File: src/rtl/overflow_logger.sv
// overflow_logger: logs adder carry events as {stamp, sum} into a FWFT FIFO; option OVF_LOGGER_IRQ_EN adds irq
module overflow_logger #(
    parameter int WIDTH = 4,
    parameter int DEPTH = 4,
    parameter int CNT_W = 8
) (
    input  logic                   clk,
    input  logic                   rst,
    input  logic [WIDTH-1:0]       sum,
    input  logic                   carry,
    output logic                   ev_valid,
    input  logic                   ev_ready,
    output logic [WIDTH-1:0]       ev_sum,
    output logic [CNT_W-1:0]       ev_stamp,
    output logic [CNT_W-1:0]       ovf_count,
    output logic                   dropped,
    output logic [$clog2(DEPTH):0] level
`ifdef OVF_LOGGER_IRQ_EN
    ,
    output logic                   irq
`endif
);
    localparam int PW = $clog2(DEPTH);
    localparam int LW = PW + 1;
    localparam logic [LW-1:0] FULL = LW'(DEPTH);
    localparam logic [LW-1:0] NEAR = LW'(DEPTH - 1);
    localparam logic [CNT_W-1:0] CNT_MAX = {CNT_W{1'b1}};

    logic [CNT_W+WIDTH-1:0] mem_q [DEPTH];
    logic [PW-1:0] wr_q, wr_d, rd_q, rd_d;
    logic [LW-1:0] level_q, level_d;
    logic [CNT_W-1:0] stamp_q, stamp_d, cnt_q, cnt_d;
    logic dropped_q, dropped_d, push, pop;

    assign ev_valid = level_q != '0;
    assign {ev_stamp, ev_sum} = ev_valid ? mem_q[rd_q] : '0;
    assign ovf_count = cnt_q;
    assign dropped = dropped_q;
    assign level = level_q;

    // next state: a pop frees a slot, so a push into a full FIFO is accepted when popping
    always_comb begin
        pop = ev_valid && ev_ready;
        push = carry && (level_q != FULL || pop);
        stamp_d = stamp_q + 1'b1;
        wr_d = push ? wr_q + 1'b1 : wr_q;
        rd_d = pop ? rd_q + 1'b1 : rd_q;
        level_d = level_q + LW'(push) - LW'(pop);
        cnt_d = (carry && cnt_q != CNT_MAX) ? cnt_q + 1'b1 : cnt_q;
        dropped_d = dropped_q || (carry && !push);
    end

    // state registers, all cleared by reset
    always_ff @(posedge clk) begin
        if (rst) begin
            wr_q <= '0;
            rd_q <= '0;
            level_q <= '0;
            stamp_q <= '0;
            cnt_q <= '0;
            dropped_q <= 1'b0;
        end else begin
            wr_q <= wr_d;
            rd_q <= rd_d;
            level_q <= level_d;
            stamp_q <= stamp_d;
            cnt_q <= cnt_d;
            dropped_q <= dropped_d;
        end
    end

    // entry storage captures the stamp before its increment; contents are masked while empty
    always_ff @(posedge clk) begin
        if (!rst && push) mem_q[wr_q] <= {stamp_q, sum};
    end

`ifdef OVF_LOGGER_IRQ_EN
    logic irq_q;
    assign irq = irq_q;

    // irq follows the post-edge level/drop state, so it rises and falls on the same edge they change
    always_ff @(posedge clk) begin
        if (rst) irq_q <= 1'b0;
        else irq_q <= level_d >= NEAR || dropped_d;
    end
`endif
endmodule
File: config.mk
export PLATFORM = ihp-sg13g2
export DESIGN_NAME = overflow_logger
export DESIGN_NICKNAME = d
export VERILOG_FILES = /design/src/rtl/overflow_logger.sv
export SDC_FILE = /design/constraint.sdc
export NUM_CORES = 1
export LEC_CHECK = 0
export BUFFER_PORTS_ARGS = -buffer_cell sg13g2_buf_2
export CAP_MARGIN = 25
export CORE_ASPECT_RATIO = 0.6
export CORE_UTILIZATION = 39
export DETAILED_ROUTE_END_ITERATION = 10
export PLACE_DENSITY_LB_ADDON = 0.15
export REMOVE_ABC_BUFFERS = 1
export SLEW_MARGIN = 20
export SYNTH_ARGS = -nofsm -noshare
export SYNTH_HDL_FRONTEND = slang
export SYNTH_SLANG_ARGS = --single-unit
File: constraint.sdc
create_clock -name clk -period 2.5 [get_ports clk]
set_clock_uncertainty 0.15 [all_clocks]
set_input_delay 0.5 -clock clk [delete_from_list [all_inputs] [get_ports clk]]
set_output_delay 0.5 -clock clk [all_outputs]
set_load 0.005 [all_outputs]
==> results of run 1 <==
path summary, 6_finish.rpt:
path	end	slack, ps	depth (start not counted)
hold / removal	dropped	160	2
setup / recovery	ev_stamp[4]	560	4
setup reg to reg	mem_q[3][6]	830	6
hold reg to reg	dropped	160	2
routing by layer:
metal / up-vias / global-route usage (%)
Metal1: 1199 / -
Metal2: 995 / 11.8
Metal3: 17 / 9.21
Metal4: 2 / 0
Metal5: - / 0
where the power goes:
group,switching (mW),internal (mW),total [mW]
clock,0.398,0.964,1.36
combinational,0.0783,0.134,0.212
sequential,0.0510,1.78,1.83
registers in the layout, indices dropped and copies added, names as in the netlist, named ones only:
name and count:
level 3, rd_q 2, stamp_q 8, ovf_count 8, dropped 1, mem_q 48, wr_q 2
cell type report:
type                            instances  area, um^2  area share (%)
Clock buffer                           17         749            9.56
Clock inverter                          6        32.7           0.417
Inverter                                5        27.2           0.347
Multi-Input combinational cell        173        2440            31.2
Sequential cell                        74        3630            46.3
Tie cell                               74         537            6.86
Timing Repair Buffer                   48         419            5.35
critical path, delay by kind of cell, from the launching register on:
family | cells | cell delay (ps)
buffers and inverters | 2 | 330
DFF | 1 | 320
muxes | 1 | 250
and+or+nand+nor | 1 | 90
kinds of logic after synthesis:
| group | after synthesis | share of synthesized area (%) |
|---|---|---|
| AND/OR/NAND/NOR | 88 | 13.1 |
| flip-flops | 74 | 57.5 |
| multiplexers | 60 | 21.1 |
| buffers and inverters | 21 | 3.57 |
| AO/OA/AOI/OAI | 14 | 2.10 |
| XOR/XNOR | 11 | 2.53 |
| other | 1 | 0.115 |
cells in the final DEF (no fill, tap or decap), drive strengths merged, types with 9 or more instances in the layout:
| master | Yosys | layout |
|---|---|---|
| nor2 | 25 | 25 |
| mux4 | 12 | 12 |
| tiehi | 1 | 74 |
| and2 | 13 | 13 |
| inv | 5 | 11 |
| dfrbpq | 74 | 74 |
| mux2 | 48 | 48 |
| a21oi | 9 | 9 |
| buf | 16 | 65 |
==> results.json, run 1 <==
{
  "floorplan.io_pins": 33,
  "initial_standard_cell_utilization_of_the_core_pct": 40.7,
  "postCtsResizedCells": 0,
  "finalInstanceArea_um2": 7830,
  "route.detailed.drc": 0,
  "post-layout-total-power_mw": 3.40,
  "fmax_mhz": 516,
  "antenna_violations_before_repair": 0,
  "clkLatencyLatePin_ps": 300,
  "placed_cells": 374,
  "finalWorstSetupSlack_ps": 561,
  "post-dp-hpwl_um": 7020,
  "synth.ff_latch_count": 74,
  "timing.rr.start": "level[0]",
  "synth.lib_cells_used.distinct": 31,
  "yosysWarningCount": 1,
  "violated_checks": "fanout limit",
  "synth_common_cells": "dfrbpq_1, mux2_1, nor2_1",
  "startpoint_type": "register",
  "grt-ovfl-total": 0,
  "die-area_um2": 26600,
  "die_w_um": 199,
  "syn2layout_area_growth_pct": 24.3,
  "metal3_wirelength_um": 4650,
  "synth_area_um2": 6300,
  "most_area_consuming_cells_after_synthesis": "dfrbpq_1, mux2_1, mux4_1, nor2_1, and2_1",
  "maxUsedRoutingLayer": "Metal5",
  "fin_cells": 397,
  "max-vdd-ir-drop_v": 0.00299,
  "nNetsFinal": 401,
  "ant_nets": 0,
  "tritoncts_num_sinks": 74,
  "initialDrtViolationCount": 100,
  "p_leak_nw": 523,
  "rsz0062_at_grt": "false",
  "drt-wirelength-per-cell_um": 24.3,
  "pwr_density_cell_nw_per_um2": 434,
  "hold_path.startpoint": "dropped",
  "critical_path_arrival_ps": 1290,
  "timing.final.max_slew_violations": 0,
  "result_of_the_run": "finished with violations",
  "fill_cells": 867,
  "total_number_of_vias": 2213,
  "yosys.area.top_type_share_pct": 57.5,
  "synth_seq_area_share_pct": 57.5,
  "number_of_max_fanout_violations_in_the_final_report": 1,
  "gp_congestion": 0.443,
  "timing.final.setup_violations": 0,
  "pre_cts_ws_ps": 549,
  "wl_um": 9660,
  "fin_setup_tns_ps": 0,
  "report.final.hold_viol_count": 0,
  "h_tree_lvls": 4,
  "vias_in_the_first_global_route": 2372,
  "core.rowCount": 25,
  "netlist.top_cell.by_area": "dfrbpq_1",
  "timing.final.crit_period_ps": 1940,
  "timing.max_slew.rel_slack_pct": 82.9,
  "tapcell_cnt": 0,
  "drive_gt1_share_pct": 14.4,
  "chipHeight_um": 133,
  "first_pass_iters": 4,
  "max-cap-violations": 0,
  "synthesis.instances": 269,
  "crit_path_end_kind": "primary output",
  "placeableCoreArea_um2": 15500,
  "crit_required_ps": 1850,
  "placement.io_buffers": 32,
  "post_cts_hold_buffer_count": 0,
  "synth-main-ff-cell": "dfrbpq_1",
  "syn-mean-instance-area_um2": 23.4,
  "routedLengthmetal2_um": 4970,
  "hold_slack_ps": 159,
  "worst-slew-pin-transition_ps": 428,
  "cts_inserted_buffers": 17,
  "cts_root_buf": "buf_8",
  "critPathMaxStageDelay_ps": 320,
  "yosysMostFrequentCell": "dfrbpq_1",
  "worstHoldPathType": "register to register",
  "crit_path_category": "register to primary output",
  "grt_start_max_net_pins": 17,
  "tritoncts": "built",
  "crit_fanout": 8,
  "fin_util_pct": 50.7,
  "clk_path_buf_depth": 2,
  "worstPathCellList": "buf_4 > mux4_1 > and2_1 > buf_2",
  "metal4_length_um": 37,
  "viasPerCell": 5.57,
  "postCtsSetupRepairBufs": 0,
  "antenna_cells_inserted": 0,
  "post_dp_cell_area_um2": 7050,
  "critical-path-slowest-cell": "dfrbpq_1",
  "gr-usage-all-layers_pct": 5.19,
  "clkSlewWorstSetupHoldPaths_ps": 30,
  "global_route_wire_length_before_repair_um": 15200,
  "timing.final.crit_share_pct": 77.6
}
No activity file was read; power rests on OpenSTA's default activity.
==> run 2: changes to the inputs <==
- clock period: 2.5 -> 1.8 ns (I/O delays scaled with it)
==> results.json, run 2 (synthesized netlist as in run 1, its figures left out) <==
{
  "worstHoldPathType": "primary input to register",
  "viasPerCell": 5.35,
  "hold_path.startpoint": "sum[3]",
  "post_cts_hold_buffer_count": 0,
  "min_to": "mem_q[3][3]",
  "layout.cells.most_common_list": "dfrbpq_1, tiehi, mux2_1",
  "antenna_violations_before_repair": 0,
  "worstHoldPathCells": 2,
  "routedLengthmetal2_um": 4960,
  "antenna_cells_inserted": 0,
  "fin_setup_tns_ps": 0,
  "drt-wirelength-per-cell_um": 24.2,
  "startpoint_type": "register",
  "timing.rr.start": "level[2]",
  "postCtsResizedCells": 0,
  "core.rowCount": 25,
  "worst-slew-pin-transition_ps": 272,
  "fin_cells": 402,
  "ant_nets": 0,
  "die_w_um": 199,
  "crit_path_end_kind": "primary output",
  "die-area_um2": 26600,
  "chipHeight_um": 133,
  "timing.final.crit_share_pct": 92.9,
  "post-dp-hpwl_um": 7230,
  "timing.final.max_slew_violations": 0,
  "max_ffs_per_register": 48,
  "number_of_max_fanout_violations_in_the_final_report": 1,
  "clkSlewWorstSetupHoldPaths_ps": 30,
  "placeableCoreArea_um2": 15500,
  "h_tree_lvls": 4,
  "setup.reg_to_reg.worst_slack_ps": 390,
  "crit_fanout": 5,
  "tapcell_cnt": 0,
  "drive_gt1_share_pct": 14.7,
  "route.detailed.drc": 0,
  "clkLatencyLatePin_ps": 290,
  "initial_standard_cell_utilization_of_the_core_pct": 40.7,
  "fmax_mhz": 598,
  "hold_slack_ps": 125,
  "fill_cells": 845,
  "initialDrtViolationCount": 51,
  "grt-ovfl-total": 0,
  "total_number_of_vias": 2150,
  "timing.final.crit_period_ps": 1670,
  "crit_required_ps": 1290,
  "wl_um": 9720,
  "vias_in_the_first_global_route": 2304,
  "cts_inserted_buffers": 17,
  "tritoncts": "built",
  "metal4_length_um": 26,
  "multiInputGateArea_um2": 2440,
  "max-vdd-ir-drop_v": 0.00421,
  "timing.max_slew.rel_slack_pct": 89.2,
  "gp_congestion": 0.443,
  "floorplan.io_pins": 33,
  "postCtsSetupRepairBufs": 0,
  "gr-usage-all-layers_pct": 5.24,
  "nNetsFinal": 406,
  "rsz0062_at_grt": "false",
  "clk_path_buf_depth": 2,
  "timing.final.setup_violations": 0,
  "global_route_wire_length_before_repair_um": 15200,
  "register_area_um2": 3630,
  "syn2layout_area_growth_pct": 25.1,
  "violated_checks": "fanout limit",
  "placement.io_buffers": 32,
  "regToRegEndpoint": "mem_q[0][11]",
  "result_of_the_run": "finished with violations",
  "p_leak_nw": 524,
  "cts_root_buf": "buf_8",
  "critical_path_arrival_ps": 1160,
  "report.final.hold_viol_count": 0,
  "placed_cells": 379,
  "max-cap-violations": 0,
  "metal3_wirelength_um": 4730,
  "first_pass_iters": 4,
  "grt_start_max_net_pins": 17,
  "pwr_density_cell_nw_per_um2": 600,
  "top_register": "mem_q",
  "crit_path_category": "register to primary output",
  "tritoncts_num_sinks": 74,
  "r2r.worst_path.cells": 5
}
run 2: changes by cell type in the layout (fill, tap and decap cells not counted):
cell | before | now
buf_2 | 35 | 37
buf_1 | 12 | 15
buf_4 | 1 | 0
buf_8 | 1 | 2
run 2: how the worst max path moves through the flow:
stage,slack [ps],start,to
2_1_floorplan,270,ev_ready,mem_q[2][0]
3_3_place_gp,290,ev_ready,mem_q[1][11]
3_5_place_dp,250,ev_ready,mem_q[1][9]
4_1_cts,90,level[2],ev_stamp[4]
5_1_grt,9,level[2],ev_stamp[4]
6_report,130,register,ev_stamp[4]
run 2: through the flow:
stage / utilization [%] / total power, mW / setup slack [ps] / area (um^2)
2_1_floorplan: - / 2.76 / 273 / 6630
3_3_place_gp: 45.9 / 2.86 / 294 / 7100
3_5_place_dp: 45.9 / 2.86 / 245 / 7100
4_1_cts: 51.0 / 4.77 / 88.4 / 7880
5_1_grt: 51.0 / 4.88 / 8.87 / 7880
6_report: 51.0 / 4.73 / 128 / 7880
run 2: cell type report:
cell class                 instances  area share, %
inverter                           5          0.345
clock inverter                     6          0.414
timing repair buffer              53           5.94
multi-input combinational        173           31.0
tie                               74           6.81
clock buffer                      17           9.51
sequential                        74           46.0
run 2: metal layers:
layer   up-vias  track usage, %  share of wire, %
Metal5        -               0                 0
Metal4        0               0              0.27
Metal3        7            9.46                49
Metal2      936            11.7                51
Metal1     1207               -                 -
run 2: worst max-delay path: stages (launching register included):
cell	delay, ps
dfrbpq_1	180
buf_1	230
mux4_1	290
and2_1	90
buf_2	80
run 2: power breakdown:
part	internal, mW	switching [mW]
registers	2.47	0.0669
clock network	1.34	0.556
logic	0.190	0.111
total	4.00	0.733
